`src/rtl/sky_xu_pkg.sv`:
```
// Shared XU decode definitions: opcodes, instruction field positions and the
// decoded control payload.
package sky_xu_pkg;

   localparam int unsigned REG_AW  = 4;
   localparam int unsigned ALU_W   = 4;
   localparam int unsigned OPC_W   = 4;
   localparam int unsigned IMM_W   = 12;
   localparam int unsigned INSTR_W = 32;

   localparam int unsigned OPC_LO = 28;
   localparam int unsigned RS1_LO = 24;
   localparam int unsigned RS2_LO = 20;
   localparam int unsigned RD_LO  = 16;
   localparam int unsigned FN_LO  = 12;
   localparam int unsigned IMM_LO = 0;

   localparam logic [OPC_W-1:0] OP_RTYPE  = 4'd0;
   localparam logic [OPC_W-1:0] OP_ITYPE  = 4'd1;
   localparam logic [OPC_W-1:0] OP_LOAD   = 4'd2;
   localparam logic [OPC_W-1:0] OP_STORE  = 4'd3;
   localparam logic [OPC_W-1:0] OP_BRANCH = 4'd4;

   typedef struct packed {
      logic [ALU_W-1:0] alu_op;
      logic             mem_read;
      logic             mem_write;
      logic             reg_write;
      logic             is_branch;
      logic             illegal;
      logic             use_imm;
      logic             uses_rs2;
   } decode_ctrl_t;

   // Opcode to control mapping; unknown opcodes raise only illegal.
   function automatic decode_ctrl_t decode_op(input logic [OPC_W-1:0] opc,
                                              input logic [ALU_W-1:0] funct);
      decode_ctrl_t c;
      c = '0;
      case (opc)
         OP_RTYPE:  begin c.alu_op = funct; c.reg_write = 1'b1; c.uses_rs2 = 1'b1; end
         OP_ITYPE:  begin c.alu_op = funct; c.reg_write = 1'b1; c.use_imm = 1'b1; end
         OP_LOAD:   begin c.mem_read = 1'b1; c.reg_write = 1'b1; c.use_imm = 1'b1; end
         OP_STORE:  begin c.mem_write = 1'b1; c.use_imm = 1'b1; c.uses_rs2 = 1'b1; end
         OP_BRANCH: begin c.alu_op = funct; c.is_branch = 1'b1; c.uses_rs2 = 1'b1; end
         default:   c.illegal = 1'b1;
      endcase
      return c;
   endfunction

endpackage

```
`src/rtl/sky_decode_fwd_mux.sv`:
```
// Priority operand forward select for one source register: EX > MEM > WB > RF.
module sky_decode_fwd_mux
   import sky_xu_pkg::*;
#(
   parameter int unsigned XLEN = 32
) (
   input  logic [REG_AW-1:0] src_i,
   input  logic [XLEN-1:0]   rf_data_i,
   input  logic              ex_fwd_i,
   input  logic [REG_AW-1:0] ex_rd_i,
   input  logic [XLEN-1:0]   ex_data_i,
   input  logic              mem_we_i,
   input  logic [REG_AW-1:0] mem_rd_i,
   input  logic [XLEN-1:0]   mem_data_i,
   input  logic              wb_we_i,
   input  logic [REG_AW-1:0] wb_rd_i,
   input  logic [XLEN-1:0]   wb_data_i,
   output logic [XLEN-1:0]   data_o
);

   // r0 is hardwired in the register file and never takes a forward.
   always_comb begin
      data_o = rf_data_i;
      if (src_i != '0) begin
         if (ex_fwd_i && (ex_rd_i == src_i))        data_o = ex_data_i;
         else if (mem_we_i && (mem_rd_i == src_i))  data_o = mem_data_i;
         else if (wb_we_i && (wb_rd_i == src_i))    data_o = wb_data_i;
      end
   end

endmodule

```
`src/rtl/sky_decode_stage_hs.sv`:
```
// Handshaked XU decode stage: decode, register read with forwarding,
// load-use bubble insertion, flush and a saturating hazard stall counter.
module sky_decode_stage_hs
   import sky_xu_pkg::*;
#(
   parameter int unsigned XLEN  = 32,
   parameter int unsigned CNT_W = 16
) (
   input  logic               clk,
   input  logic               reset,
   input  logic               flush,
   input  logic               in_valid,
   output logic               in_ready,
   input  logic [XLEN-1:0]    pc_in,
   input  logic [INSTR_W-1:0] instruction,
   output logic [REG_AW-1:0]  rf_read_addr1,
   output logic [REG_AW-1:0]  rf_read_addr2,
   input  logic [XLEN-1:0]    rf_read_data1,
   input  logic [XLEN-1:0]    rf_read_data2,
   input  logic               ex_reg_write,
   input  logic               ex_mem_read,
   input  logic [REG_AW-1:0]  ex_rd_addr,
   input  logic [XLEN-1:0]    ex_result,
   input  logic               mem_reg_write,
   input  logic [REG_AW-1:0]  mem_rd_addr,
   input  logic [XLEN-1:0]    mem_result,
   input  logic               wb_reg_write,
   input  logic [REG_AW-1:0]  wb_write_addr,
   input  logic [XLEN-1:0]    wb_write_data,
   output logic               out_valid,
   input  logic               out_ready,
   output logic [XLEN-1:0]    pc_out,
   output logic [XLEN-1:0]    operand_a,
   output logic [XLEN-1:0]    operand_b,
   output logic [XLEN-1:0]    store_data,
   output logic [XLEN-1:0]    branch_offset,
   output logic [REG_AW-1:0]  rd_addr,
   output logic [ALU_W-1:0]   alu_op,
   output logic               mem_read,
   output logic               mem_write,
   output logic               reg_write,
   output logic               is_branch,
   output logic               illegal,
   output logic [CNT_W-1:0]   stall_count
);

   logic [OPC_W-1:0]  opc;
   logic [REG_AW-1:0] rs1, rs2, rd;
   logic [ALU_W-1:0]  funct;
   logic [IMM_W-1:0]  imm;
   logic [XLEN-1:0]   imm_sext;
   decode_ctrl_t      dec;
   logic [XLEN-1:0]   fwd_a, fwd_b, fwd_sd;
   logic              ex_fwd, hazard, advance, accept;

   assign opc      = instruction[OPC_LO +: OPC_W];
   assign rs1      = instruction[RS1_LO +: REG_AW];
   assign rs2      = instruction[RS2_LO +: REG_AW];
   assign rd       = instruction[RD_LO  +: REG_AW];
   assign funct    = instruction[FN_LO  +: ALU_W];
   assign imm      = instruction[IMM_LO +: IMM_W];
   assign imm_sext = {{(XLEN-IMM_W){imm[IMM_W-1]}}, imm};
   assign dec      = decode_op(opc, funct);

   assign rf_read_addr1 = rs1;
   assign rf_read_addr2 = rs2;

   // A load in EX has no data yet: it is a hazard, never a forward source.
   assign ex_fwd  = ex_reg_write && !ex_mem_read;
   assign hazard  = in_valid && ex_mem_read && (ex_rd_addr != '0) &&
                    ((ex_rd_addr == rs1) || (dec.uses_rs2 && (ex_rd_addr == rs2)));
   assign advance  = !out_valid || out_ready;
   assign in_ready = advance && !hazard && !flush;
   assign accept   = in_valid && !hazard;

   sky_decode_fwd_mux #(.XLEN(XLEN)) u_fwd_a (
      .src_i(rs1), .rf_data_i(rf_read_data1),
      .ex_fwd_i(ex_fwd), .ex_rd_i(ex_rd_addr), .ex_data_i(ex_result),
      .mem_we_i(mem_reg_write), .mem_rd_i(mem_rd_addr), .mem_data_i(mem_result),
      .wb_we_i(wb_reg_write), .wb_rd_i(wb_write_addr), .wb_data_i(wb_write_data),
      .data_o(fwd_a));

   sky_decode_fwd_mux #(.XLEN(XLEN)) u_fwd_b (
      .src_i(rs2), .rf_data_i(rf_read_data2),
      .ex_fwd_i(ex_fwd), .ex_rd_i(ex_rd_addr), .ex_data_i(ex_result),
      .mem_we_i(mem_reg_write), .mem_rd_i(mem_rd_addr), .mem_data_i(mem_result),
      .wb_we_i(wb_reg_write), .wb_rd_i(wb_write_addr), .wb_data_i(wb_write_data),
      .data_o(fwd_b));

   sky_decode_fwd_mux #(.XLEN(XLEN)) u_fwd_sd (
      .src_i(rs2), .rf_data_i(rf_read_data2),
      .ex_fwd_i(ex_fwd), .ex_rd_i(ex_rd_addr), .ex_data_i(ex_result),
      .mem_we_i(mem_reg_write), .mem_rd_i(mem_rd_addr), .mem_data_i(mem_result),
      .wb_we_i(wb_reg_write), .wb_rd_i(wb_write_addr), .wb_data_i(wb_write_data),
      .data_o(fwd_sd));

   logic              valid_d, valid_q;
   logic [XLEN-1:0]   pc_d, pc_q, opa_d, opa_q, opb_d, opb_q, sd_d, sd_q, boff_d, boff_q;
   logic [REG_AW-1:0] rd_d, rd_q;
   logic [ALU_W-1:0]  alu_d, alu_q;
   logic              mrd_d, mrd_q, mwr_d, mwr_q, rwr_d, rwr_q, br_d, br_q, ill_d, ill_q;
   logic [CNT_W-1:0]  stall_d, stall_q;

   // Next state: flush wins, then advance captures or bubbles, else hold.
   always_comb begin
      valid_d = valid_q;
      pc_d    = pc_q;
      opa_d   = opa_q;
      opb_d   = opb_q;
      sd_d    = sd_q;
      boff_d  = boff_q;
      rd_d    = rd_q;
      alu_d   = alu_q;
      mrd_d   = mrd_q;
      mwr_d   = mwr_q;
      rwr_d   = rwr_q;
      br_d    = br_q;
      ill_d   = ill_q;
      stall_d = (hazard && (stall_q != '1)) ? stall_q + CNT_W'(1) : stall_q;
      if (flush) begin
         valid_d = 1'b0;
      end else if (advance) begin
         valid_d = accept;
         if (accept) begin
            pc_d   = pc_in;
            opa_d  = fwd_a;
            opb_d  = dec.use_imm ? imm_sext : fwd_b;
            sd_d   = fwd_sd;
            boff_d = imm_sext;
            rd_d   = rd;
            alu_d  = dec.alu_op;
            mrd_d  = dec.mem_read;
            mwr_d  = dec.mem_write;
            rwr_d  = dec.reg_write;
            br_d   = dec.is_branch;
            ill_d  = dec.illegal;
         end else begin
            mrd_d = 1'b0;
            mwr_d = 1'b0;
            rwr_d = 1'b0;
            br_d  = 1'b0;
            ill_d = 1'b0;
         end
      end
   end

   always_ff @(posedge clk or posedge reset) begin
      if (reset) begin
         valid_q <= 1'b0;
         pc_q    <= '0;
         opa_q   <= '0;
         opb_q   <= '0;
         sd_q    <= '0;
         boff_q  <= '0;
         rd_q    <= '0;
         alu_q   <= '0;
         mrd_q   <= 1'b0;
         mwr_q   <= 1'b0;
         rwr_q   <= 1'b0;
         br_q    <= 1'b0;
         ill_q   <= 1'b0;
         stall_q <= '0;
      end else begin
         valid_q <= valid_d;
         pc_q    <= pc_d;
         opa_q   <= opa_d;
         opb_q   <= opb_d;
         sd_q    <= sd_d;
         boff_q  <= boff_d;
         rd_q    <= rd_d;
         alu_q   <= alu_d;
         mrd_q   <= mrd_d;
         mwr_q   <= mwr_d;
         rwr_q   <= rwr_d;
         br_q    <= br_d;
         ill_q   <= ill_d;
         stall_q <= stall_d;
      end
   end

   assign out_valid     = valid_q;
   assign pc_out        = pc_q;
   assign operand_a     = opa_q;
   assign operand_b     = opb_q;
   assign store_data    = sd_q;
   assign branch_offset = boff_q;
   assign rd_addr       = rd_q;
   assign alu_op        = alu_q;
   assign mem_read      = mrd_q;
   assign mem_write     = mwr_q;
   assign reg_write     = rwr_q;
   assign is_branch     = br_q;
   assign illegal       = ill_q;
   assign stall_count   = stall_q;

endmodule
```
`config.mk`:
```
export PLATFORM = asap7
export DESIGN_NAME = sky_decode_stage_hs
export DESIGN_NICKNAME = d
export VERILOG_FILES = /design/src/rtl/sky_xu_pkg.sv /design/src/rtl/sky_decode_fwd_mux.sv /design/src/rtl/sky_decode_stage_hs.sv
export SDC_FILE = /design/constraint.sdc
export NUM_CORES = 1
export LEC_CHECK = 0
export BUFFER_PORTS_ARGS = -buffer_cell BUFx2_ASAP7_75t_R
export CORE_UTILIZATION = 48
export CORNER = BC
export DETAILED_ROUTE_END_ITERATION = 8
export PLACE_DENSITY = 0.8
export SETUP_SLACK_MARGIN = 40.0
export SLEW_MARGIN = 10
export SYNTH_ARGS = -nofsm -noshare
export SYNTH_HDL_FRONTEND = slang
export SYNTH_SLANG_ARGS = --single-unit
```
`constraint.sdc`:
```
# times in ps, capacitances in fF
create_clock -name clk -period 325 [get_ports clk]
set_input_delay 48.75 -clock clk [delete_from_list [all_inputs] [get_ports clk]]
set_output_delay 48.75 -clock clk [all_outputs]
set_load 5 [all_outputs]
```
# Word level (Yosys, flattened, before mapping)
# Index checks and enable logic that the tools add are counted.
# classes
addsub	1
n_eq_ne	11
n_reduce_logical	33
bitwise	1
n_mux	24
# op_table
cell	count
$mux 32	9
$eq 4x4->1	6
$add 16x1->16 const B	1
$ne 16x16->1 const B	1
$logic_and 1x1->1	15
$mux 1	14
$reduce_bool 4->1	3
$reduce_or 3->1	4
$eq 4x2->1 const B	2
$reduce_or 5->1	1
$eq 4x1->1 const B	1
$eq 4x3->1 const B	1
$logic_not 1->1	4
$logic_not 4->1	1
$mux 4	1
$reduce_and 3->1	1
$logic_or 1x1->1	2
$reduce_and 2->1	1
$reduce_bool 2->1	1
$not 1->1	1
# totals
reg_bits	170
out_inout_bits	199
wordCells	84

# Logic depth before layout (Yosys ltp)
# Gate-level depths: netlist (run 1).
# logic_depth
word_depth	10
ltp_mapped	9
depth_no_buf	7

# Hierarchy
# From an unflattened synthesis (run 1), not the netlist that was laid out.
# unflattened
hier_cells	1735
area_unflattened_um2	210.535
# by_module_without_submodules
mod	area_per_inst_um2	cells_per_inst	seq_area_each_um2	n_inst
sky_decode_stage_hs	134.952	991	64.444	1
sky_decode_fwd_mux	25.194	248	0.000	3

# Worst setup path after synthesis (run 1)
# No wires, ideal clock.
# synth_path
path_type	register -> register
from	register stall_q[1], in the netlist stall_count[1]
to	register stall_q[6], in the netlist stall_count[6]
t_arrival_ps	254.4
n_path_buf	1
period_less_slack_ps	270.0
path_stages_with_launch	9
t_required_ps	309.4
setup_slack_ps	55.0
setup_ps	15.6
path_cell_list	DFFASRHQNx1 OR5x2 OR5x1 OR4x2 NOR3x1 AO21x2 BUFx6f OR3x2 XNOR2x1
# synth_via
elab_chain_cells	2
word_cells_on_any_way	3
cone_classes	add/sub (1); eq/ne (1); reduce/logical (1)
# synth_lines
item	line_no	text
start: declaration	sky_decode_stage_hs.sv:102	logic [CNT_W-1:0] stall_d, stall_q;
start signal: assignment	sky_decode_stage_hs.sv:177	stall_q <= stall_d;
parallel branches: the longest is 2 deep, another holds $add 16x1->16	--	
# Several ways; the timed one is not identified.
# A chain may end at the register's enable or synchronous reset.

# Final worst setup path (run 1)
# layout_path
from	register stall_q[2], in the netlist stall_count[2]
to	register stall_q[8], in the netlist stall_count[8]
# Same word-level chain as after synthesis.

==> metrics.yaml, run 1 <==
cells_and_area:
  antennaDiodeCount: 0
  area_growth_pct: 29.6
  nNetsFinal: 2175
  stdcell_count: 2079
  regArea_sq_um: 64.4
  multi_input_area_sq_um: 86.3
  postLayoutCoreUtil_pct: 63.5
  nFillCells: 1848
  drive_gt1_share_pct: 54.9
  stdcell_area_sq_um: 217
synthesis:
  yosysTopAreaCell: "DFFASRHQNx1"
  ys_warn_count: 1
  ys_seq_area_share_pct: 38.5
  synth_commonest_cells: "OA21x2 (258), INVx1 (184), AO21x1 (174)"
  synthTopCellsByArea: "DFFASRHQNx1 (38%), OA21x2 (16%), AO21x1 (9.1%), BUFx2 (5.2%), INVx1 (4.8%)"
  yosysMostFrequentCell: "OA21x2"
  syn_area_sq_um: 168
  synthCells: 1324
  synth_top_area_share_pct: 38.5
  synthFlopType: "DFFASRHQNx1"
  async_reset_ff_share_pct: 100
  avgSynthCellArea_sq_um: 0.127
  ys_seq_elements: 170
  ys_types: 38
power_and_ir_drop:
  netSwitchingFraction_pct: 39.0
  irDropWorstVdd_v: 0.00532
  p_int_mw: 1.75
  leakagePower_nw: 121
  switchingPower_mw: 1.11
  pwr-share-clk_pct: 25.3
  seqPwrFrac_pct: 31.6
  pwr-share-comb_pct: 43.1
  power.density_nw_per_um2: 13200
  power_mw: 2.86
worst_setup_path:
  start_kind: "register"
  crit_required_ps: 376
  cp_data_arrival_time_ps: 330
  crit_path_end_kind: "register"
  crit_type: "reg2reg"
  cp_max_fo: 12
drt:
  post_drt_wl_per_cell_um: 2.69
  wl_mm: 5.59
  avgViaCountPerCell: 7.64
  drc: 0
  drtPass1Iterations: 5
  vias: 15900
  postRouteAntennaNets: 0
  drtIter0Drc: 421
clock_tree:
  cts-resized-gates: 0
  htreeDepth: 4
  cts.clk_slew.worst_paths_ps: 15
  clk_path_buf_depth: 2
  cts_tree: "done"
  cts_buffers: 17
  clk_latency_ps: 66
  cts-root-buf: "BUFx4"
  clkSinkCount: 170
global_route:
  overflow: 0
  grt_pass1_vias: 14400
  grt_pass1_wl_mm: 8.13
  grt_max_degree: 64
  grt_use_total_pct: 15.3
die:
  core_area_sq_um: 342
  dieArea_sq_um: 428
  rows: 68
  io-pin-count: 444
  die_h_um: 20.7
  fp.dieW_um: 20.7
  initial_core_util_pct: 49.0
timing:
  rsz0062_at_grt: "false"
  hold_viol_final: 0
  max_freq_mhz: 3580
  finalSetupViolCount: 0
  fin_crit_ps: 279
  fin_crit_sh_pct: 85.9
  worstMarginPinSlew_ps: 136
  finalMaxSlewViolations: 0
  clock_skew_ps: 5.84
  fin_tns_setup_ps: 0
  hold_ws_ps: 4.01
  setup_ws_ps: 46.0
  maxSlewHeadroom_pct: 57.6
worst_hold_path:
  holdCritPathClass: "in2reg"
run_status:
  status: "finished, final reports clean"
placement:
  gp_congestion: 0.647
  placed_area_sq_um: 206
  io_buffers: 443
  hpwlAfterDp_mm: 4.15
  pre_cts_slack_ps: 38.9
  dp.cells: 1984
job:
  cap_violations: 0
-- worst max-delay path, stage by stage (launching register included) --
cell and delay, ps:
DFFASRHQNx1 49, OR5x2 46, OR5x1 44, OR4x2 39, NOR3x1 11, AO21x2 27
OR5x1 24, XNOR2x2 21
-- logic make-up after synthesis --
logic type      after synthesis  synth area share [%]
compound gates              536                  33.3
xor+xnor                     28                  2.73
buf+inv                     304                  10.1
flops                       170                  38.5
other cells                   1                0.0261
simple gates                285                  15.4
-- layout by cell type, fill, tap and decap left out, drive strengths merged, types with 21 or more instances in the layout --
| master | n |
|---|---|
| OA21 | 258 |
| INV | 190 |
| AO21 | 175 |
| XNOR2 | 23 |
| OA211 | 35 |
| BUF | 556 |
| AO32 | 24 |
| OR4 | 21 |
| NOR2 | 33 |
| TIEHI | 170 |
| AND3 | 29 |
| AND2 | 57 |
| OR2 | 87 |
| DFFASRHQN | 170 |
| OR3 | 37 |
-- area by class of cell --
cell class	instances	share of cell area, %
repair buffers	538	18.5
tie cells	170	3.42
clock inverters	14	1.52
inverters	184	3.72
multi-input cells	849	39.7
clock buffers	18	1.63
flip-flops and latches	170	29.7
well taps	136	1.83
-- worst paths after layout --
path	from	end	slack (ps)	cells after the start
max	stall_count[2]	stall_count[8]	46	7
min	instruction[14]	alu_op[2]	4	3
max reg2reg	stall_count[2]	stall_count[8]	46	7
min reg2reg	stall_count[15]	stall_count[14]	44	1
max in group asynchronous	reset	pc_out[0]	216	4
min in group asynchronous	reset	pc_out[31]	12	3
-- routing by layer --
metal	wire (um)	part of all wire, %	GRT usage, %
M7	0	0	0
M6	1	0.018	0
M5	400	7.2	6.79
M4	977	17	6.61
M3	2520	45	29.4
M2	1680	30	32.8
-- flip-flops by register name (all words and copies together) (netlist names) --
register	cells
alu_op	4
branch_offset	12
illegal	1
is_branch	1
mem_read	1
mem_write	1
operand_a	32
operand_b	32
out_valid	1
pc_out	32
rd_addr	4
reg_write	1
stall_count	16
store_data	32
-- timing repair --
item	CTS	global route
endpoints found under the hold margin	52	4
setup buffers	2	4
hold buffers	53	4
endpoints found under the setup margin	3	3
-- power groups by stage --
stage,Clock (mW),Combinational (mW),Sequential (mW)
6_report,0.723,1.23,0.905
5_1_grt,0.749,1.27,0.911
4_1_cts,0.724,1.23,0.906
3_5_place_dp,0,1.20,0.927
3_3_place_gp,0,1.19,0.924
2_1_floorplan,0,0.874,0.923
Power figures use the tool's default switching activity.
==> run 2: changes to the inputs <==
--- a/config.mk
+++ b/config.mk
@@ -10,6 +10,7 @@
 export CORNER = BC
 export DETAILED_ROUTE_END_ITERATION = 8
 export PLACE_DENSITY = 0.8
+export RECOVER_POWER = 50
 export SETUP_SLACK_MARGIN = 40.0
 export SLEW_MARGIN = 10
 export SYNTH_ARGS = -nofsm -noshare
==> constraint.sdc (replaced) <==
# times in ps, capacitances in fF
create_clock -name clk -period 325 [get_ports clk]
set_input_delay 48.75 -clock clk [delete_from_list [all_inputs] [get_ports clk]]
set_output_delay 48.75 -clock clk [all_outputs]
set_load 0.5 [all_outputs]
==> run 2 against run 1 <==
Against the previous run: the flow now finishes with violations (capacitance limit, slew limit); design area hardly changed; critical path depth is the same; utilization fell by 0.055 points; sequential share of layout area hardly changed; die area did not move; via count up 0.86%; sequential cell count is the same; cell count did not move; worst hold slack improved by 0.12 ps; routed wire length about the same; non-clock buffer count did not move; critical path type unchanged.
==> metrics.yaml, run 2 (synthesized netlist as in run 1, its figures left out) <==
worst_setup_path:
  r2r_cells: 7  # unchanged
  timing.rr.end: "stall_count[8]"
  crit_family: "simple AND/OR/NAND/NOR gates"
  crit_path_end_kind: "register"
  cp_data_arrival_time_ps: 330  # about the same
  crit_end: "stall_count[8]"
  cp_num_buf_inv: 0  # unchanged
  crit_path_frequent_cell: "OR5x1"
  r2r_setup_slack_ps: 46  # about the same
  cp_cell_sequence: "OR5x2 > OR5x1 > OR4x2 > NOR3x1 > AO21x2 > OR5x1 > XNOR2x2"
  cp_max_fo: 12  # unchanged
  start_kind: "register"
  max_stage_delay_ps: 49  # about the same
  crit_slowest_cell: "DFFASRHQNx1"
  crit_type: "reg2reg"
  crit_cells: 7  # unchanged
  crit_required_ps: 376  # about the same
  reg2reg_from: "stall_count[2]"
  startpoint: "stall_count[2]"
timing:
  finalSetupViolCount: 0  # unchanged
  fin_crit_sh_pct: 85.9  # about the same
  worstMarginPinSlew_ps: 337  # +201 ps
  finalMaxSlewViolations: 50  # +50
  maxSlewHeadroom_pct: -5.27  # -63 points
  rsz0062_at_grt: "false"
  hold_ws_ps: 4.14  # +0.125 ps
  clock_skew_ps: 5.69  # -0.149 ps
  fin_crit_ps: 279  # +0.200 ps
  max_freq_mhz: 3580  # about the same
  fin_tns_setup_ps: 0  # unchanged
  hold_viol_final: 0  # unchanged
clock_tree:
  cts-root-buf: "BUFx4"
  cts-resized-gates: 0  # unchanged
  cts.clk_slew.worst_paths_ps: 15  # about the same
  cts_tree: "done"
  clkSinkCount: 170  # unchanged
  clk_path_buf_depth: 2  # unchanged
  cts_buffers: 17  # unchanged
  htreeDepth: 4  # unchanged
  clk_latency_ps: 66  # about the same
placement:
  hpwlAfterDp_mm: 4.15  # unchanged
  io_buffers: 443  # unchanged
  gp_congestion: 0.647  # unchanged
  placed_area_sq_um: 206  # unchanged
die:
  rows: 68  # unchanged
  fp.dieW_um: 20.7  # unchanged
  die_h_um: 20.7  # unchanged
  core_area_sq_um: 342  # unchanged
  dieArea_sq_um: 428  # unchanged
  io-pin-count: 444  # unchanged
  initial_core_util_pct: 49.0  # unchanged
cells_and_area:
  postLayoutCoreUtil_pct: 63.4  # about the same
  drive_gt1_share_pct: 54.8  # about the same
  layout_commonest_cell: "BUFx2"
  stdcell_area_sq_um: 217  # about the same
  regArea_sq_um: 64.4  # unchanged
  area_growth_pct: 29.5  # about the same
  final_cell_mix: "BUFx2 (503), OA21x2 (258), INVx1 (184)"
  antennaDiodeCount: 0  # unchanged
  nFillCells: 1852  # +0.22%
  nNetsFinal: 2175  # unchanged
  multi_input_area_sq_um: 86.3  # unchanged
global_route:
  grt_max_degree: 64  # unchanged
  grt_pass1_vias: 14400  # unchanged
  grt_use_total_pct: 15.3  # unchanged
  overflow: 0  # unchanged
  grt_pass1_wl_mm: 8.13  # unchanged
job:
  cap_violations: 1  # +1
drt:
  post_drt_wl_per_cell_um: 2.69  # about the same
  avgViaCountPerCell: 7.70  # +0.86%
  drtIter0Drc: 476  # +13%
  postRouteAntennaNets: 0  # unchanged
  vias: 16000  # +0.86%
  drc: 0  # unchanged
  wl_mm: 5.59  # about the same
  drtPass1Iterations: 4  # -1
power_and_ir_drop:
  leakagePower_nw: 121  # -0.19%
  power.density_nw_per_um2: 11900  # -9.4%
  irDropWorstVdd_v: 0.00519  # -2.4%
run_status:
  status: "complete, but fails checks"
  violations: "capacitance limit, slew limit"
worst_hold_path:
  holdCritPathClass: "in2reg"
run 2: changes by cell type in the layout (fill, tap and decap cells not counted):
| cell | before | now |
|---|---|---|
| BUFx3 | 31 | 30 |
| INVx3 | 1 | 0 |
| BUFx2 | 500 | 503 |
| INVx1 | 183 | 184 |
| BUFx6f | 7 | 5 |
run 2: power by group:
| group | internal, mW | switching (mW) | total (mW) |
|---|---|---|---|
| Clock | 0.347 | 0.376 | 0.723 |
| Sequential | 0.850 | 0.0562 | 0.906 |
| Combinational | 0.542 | 0.419 | 0.961 |
run 2: final cells by class:
class | count | area share, %
timing repair buffer | 538 | 18.4
multi-input combinational | 849 | 39.7
clock buffer | 18 | 1.63
tap | 136 | 1.83
clock inverter | 14 | 1.52
sequential | 170 | 29.7
tie | 170 | 3.43
inverter | 184 | 3.71
run 2: how the worst min path moves through the flow:
stage	slack, ps	from	cells past startpoint	to
floorplan	42	stall_count[15]	1	stall_count[14]
global placement	44	stall_count[15]	1	stall_count[14]
detailed placement	44	stall_count[15]	1	stall_count[14]
CTS	0.007	instruction[29]	2	mem_read
global route	0.3	instruction[14]	3	alu_op[2]
finish	4	instruction[14]	3	alu_op[2]
run 2: repair_timing:
action | CTS | global route
cloned | 0 | 0
setup buffers | 2 | 4
endpoints found under the setup margin | 3 | 3
hold buffers | 53 | 4
hold endpoints to repair | 52 | 4
run 2: stage by stage:
stage	power (mW)	worst slack [ps]	instances
3_5_place_dp	1.85	38.9	1984
4_1_cts	2.59	42.6	2071
3_3_place_gp	1.84	42.2	1984
2_1_floorplan	1.53	55.4	1493
6_report	2.59	45.8	2079
5_1_grt	2.66	42.7	2079
run 2: worst reg2reg max path, stage by stage (launching register included):
cell and delay (ps):
DFFASRHQNx1 49, OR5x2 47, OR5x1 45, OR4x2 39, NOR3x1 12, AO21x2 27
OR5x1 25, XNOR2x2 21
run 2: layer usage:
layer	share of wire, %	wire, um	global-route usage (%)	vias up
M4	17	960	6.61	380
M1	-	-	-	5520
M2	30	1700	32.8	8352
M5	7.2	400	6.79	4
M7	0	0	0	-
M6	0.036	2	0	0
M3	45	2520	29.4	1760
==> run 3: changes to the inputs <==
--- a/config.mk
+++ b/config.mk
@@ -6,7 +6,8 @@
 export NUM_CORES = 1
 export LEC_CHECK = 0
 export BUFFER_PORTS_ARGS = -buffer_cell BUFx2_ASAP7_75t_R
-export CORE_UTILIZATION = 48
+export CORE_ASPECT_RATIO = 1.75
+export CORE_UTILIZATION = 50
 export CORNER = BC
 export DETAILED_ROUTE_END_ITERATION = 8
 export PLACE_DENSITY = 0.8
==> constraint.sdc (replaced) <==
# times in ps, capacitances in fF
create_clock -name clk -period 260 [get_ports clk]
set_input_delay 39 -clock clk [delete_from_list [all_inputs] [get_ports clk]]
set_output_delay 39 -clock clk [all_outputs]
set_load 0.5 [all_outputs]
==> run 3 against run 2 <==
Against the previous run: the run now ends clean; sequential cell count stayed put; clock-buffer cell count is 3 higher; cell count is 4.9% higher.
==> metrics.yaml, run 3 (synthesized netlist as in run 1, its figures left out) <==
run_status:
  status: "finished, final reports clean"
timing:
  max_freq_mhz: 4050  # +13%
  fin_crit_sh_pct: 95.0  # +9.1 points
  worstMarginPinSlew_ps: 309  # -27.4 ps
  finalSetupViolCount: 0  # unchanged
  setup_ws_ps: 13.1  # -32.7 ps
  maxSlewHeadroom_pct: 3.29  # +8.6 points
  clock_skew_ps: 4.76  # -0.927 ps
  finalMaxSlewViolations: 0  # -100%
  hold_ws_ps: 3.71  # -0.434 ps
  fin_crit_ps: 247  # -32.3 ps
  hold_viol_final: 0  # unchanged
  rsz0062_at_grt: "true"
global_route:
  grt_use_total_pct: 16.0  # +0.74 points
  grt_pass1_vias: 15000  # +4.1%
  grt_max_degree: 49  # -23%
  overflow: 0  # unchanged
  grt_pass1_wl_mm: 8.21  # +1.0%
cells_and_area:
  antennaDiodeCount: 0  # unchanged
  nFillCells: 1752  # -5.4%
  drive_gt1_share_pct: 56.5  # +1.7 points
  nNetsFinal: 2235  # +2.8%
  layout_commonest_cell: "BUFx2"
  area_growth_pct: 35.6
  stdcell_area_sq_um: 227  # +4.7%
  final_cell_mix: "BUFx2 (508), OA21x2 (258), INVx1 (183)"
  stdcell_count: 2180  # +4.9%
placement:
  placed_area_sq_um: 211  # +2.8%
  pre_cts_slack_ps: 6.51  # -32.4 ps
  dp.cells: 2063  # +4.0%
  hpwlAfterDp_mm: 4.29  # +3.4%
  io_buffers: 443  # unchanged
  gp_congestion: 0.606  # -6.3%
worst_setup_path:
  cp_max_fo: 5  # -7
  cp_data_arrival_time_ps: 291  # -39 ps
  start_kind: "register"
  crit_path_end_kind: "register"
  crit_type: "reg2reg"
  crit_required_ps: 304  # -71 ps
drt:
  drc: 0  # unchanged
  avgViaCountPerCell: 7.36  # -4.5%
  drtPass1Iterations: 4  # unchanged
  post_drt_wl_per_cell_um: 2.65  # -1.5%
  postRouteAntennaNets: 0  # unchanged
  wl_mm: 5.77  # +3.3%
  vias: 16000  # +0.14%
  drtIter0Drc: 272  # -43%
clock_tree:
  clkSinkCount: 170  # unchanged
  cts_buffers: 17  # unchanged
  clk_latency_ps: 61  # -5 ps
  htreeDepth: 4  # unchanged
  clk_path_buf_depth: 2  # unchanged
  cts-root-buf: "BUFx8"
  cts_tree: "done"
  cts.clk_slew.worst_paths_ps: 12  # -3 ps
power_and_ir_drop:
  leakagePower_nw: 133  # +10%
  power.density_nw_per_um2: 15600  # +31%
  irDropWorstVdd_v: 0.00712  # +37%
worst_hold_path:
  holdCritPathClass: "in2reg"
die:
  rows: 89  # +31%
  io-pin-count: 444  # unchanged
  initial_core_util_pct: 50.6  # +1.7 points
  die_h_um: 26.2  # +27%
  core_area_sq_um: 331  # -3.3%
  dieArea_sq_um: 415  # -2.9%
  fp.dieW_um: 15.8  # -23%
job:
  cap_violations: 0  # -1
[run 3: layer usage]
metal | global-route usage (%) | wire length (um)
M4 | 6.85 | 934
M6 | 0.0309 | 4
M5 | 5.95 | 315
M7 | 0.109 | 4
M3 | 34.5 | 2900
M2 | 30.9 | 1610
[run 3: timing repair]
item                       4_1_cts  5_1_grt
setup buffers                   11        4
gates cloned                     2       11
pin swaps                       16       23
gates resized for setup         12       37
hold buffers                    58        0
hold endpoints to repair        61        0
setup endpoints to repair       45      123
[run 3: worst max-delay path, stage by stage, from the launching register on]
cell         delay, ps
DFFASRHQNx1         44
OR5x2               41
OR5x1               31
OR4x2               35
NOR3x1              14
AO21x2              24
OR3x4               20
XNOR2x2             21
[run 3: per-stage QoR]
step                utilization (%)  setup TNS (ps)  power [mW]
floorplan                         -           -60.1        1.92
global route                   68.7               0        3.63
global placement               63.9               0        2.33
finish                         68.7               0        3.54
detailed placement             63.9               0        2.35
CTS                            68.0               0        3.52
[run 3: path summary, 6_finish.rpt]
kind / slack [ps] / cells after the start / start / to
worst min-delay path: 4 / 3 / pc_in[24] / pc_out[24]
worst max-delay path: 13 / 7 / stall_count[0] / stall_count[10]
max in group asynchronous: 54 / 4 / reset / stall_count[9]
worst min register to register: 45 / 1 / stall_count[15] / stall_count[14]
min in group asynchronous: 55 / 3 / reset / rd_addr[2]
worst max register to register: 13 / 7 / stall_count[0] / stall_count[10]
[run 3: layout make-up]
cell class | instances | area [sq um] | area share, %
repair buffers | 595 | 47.4 | 20.9
inverters | 184 | 8.06 | 3.55
clock inverters | 10 | 1.36 | 0.597
flip-flops and latches | 170 | 64.4 | 28.4
clock buffers | 21 | 6.12 | 2.69
multi-input cells | 852 | 87.2 | 38.4
well taps | 178 | 5.19 | 2.28
tie cells | 170 | 7.44 | 3.27
[run 3: where the power goes]
part	total (mW)	leakage (nW)	switching (mW)	internal, mW
Sequential	1.14	20.0	0.0697	1.07
Clock	1.15	6.86	0.449	0.698
Combinational	1.26	106	0.544	0.716
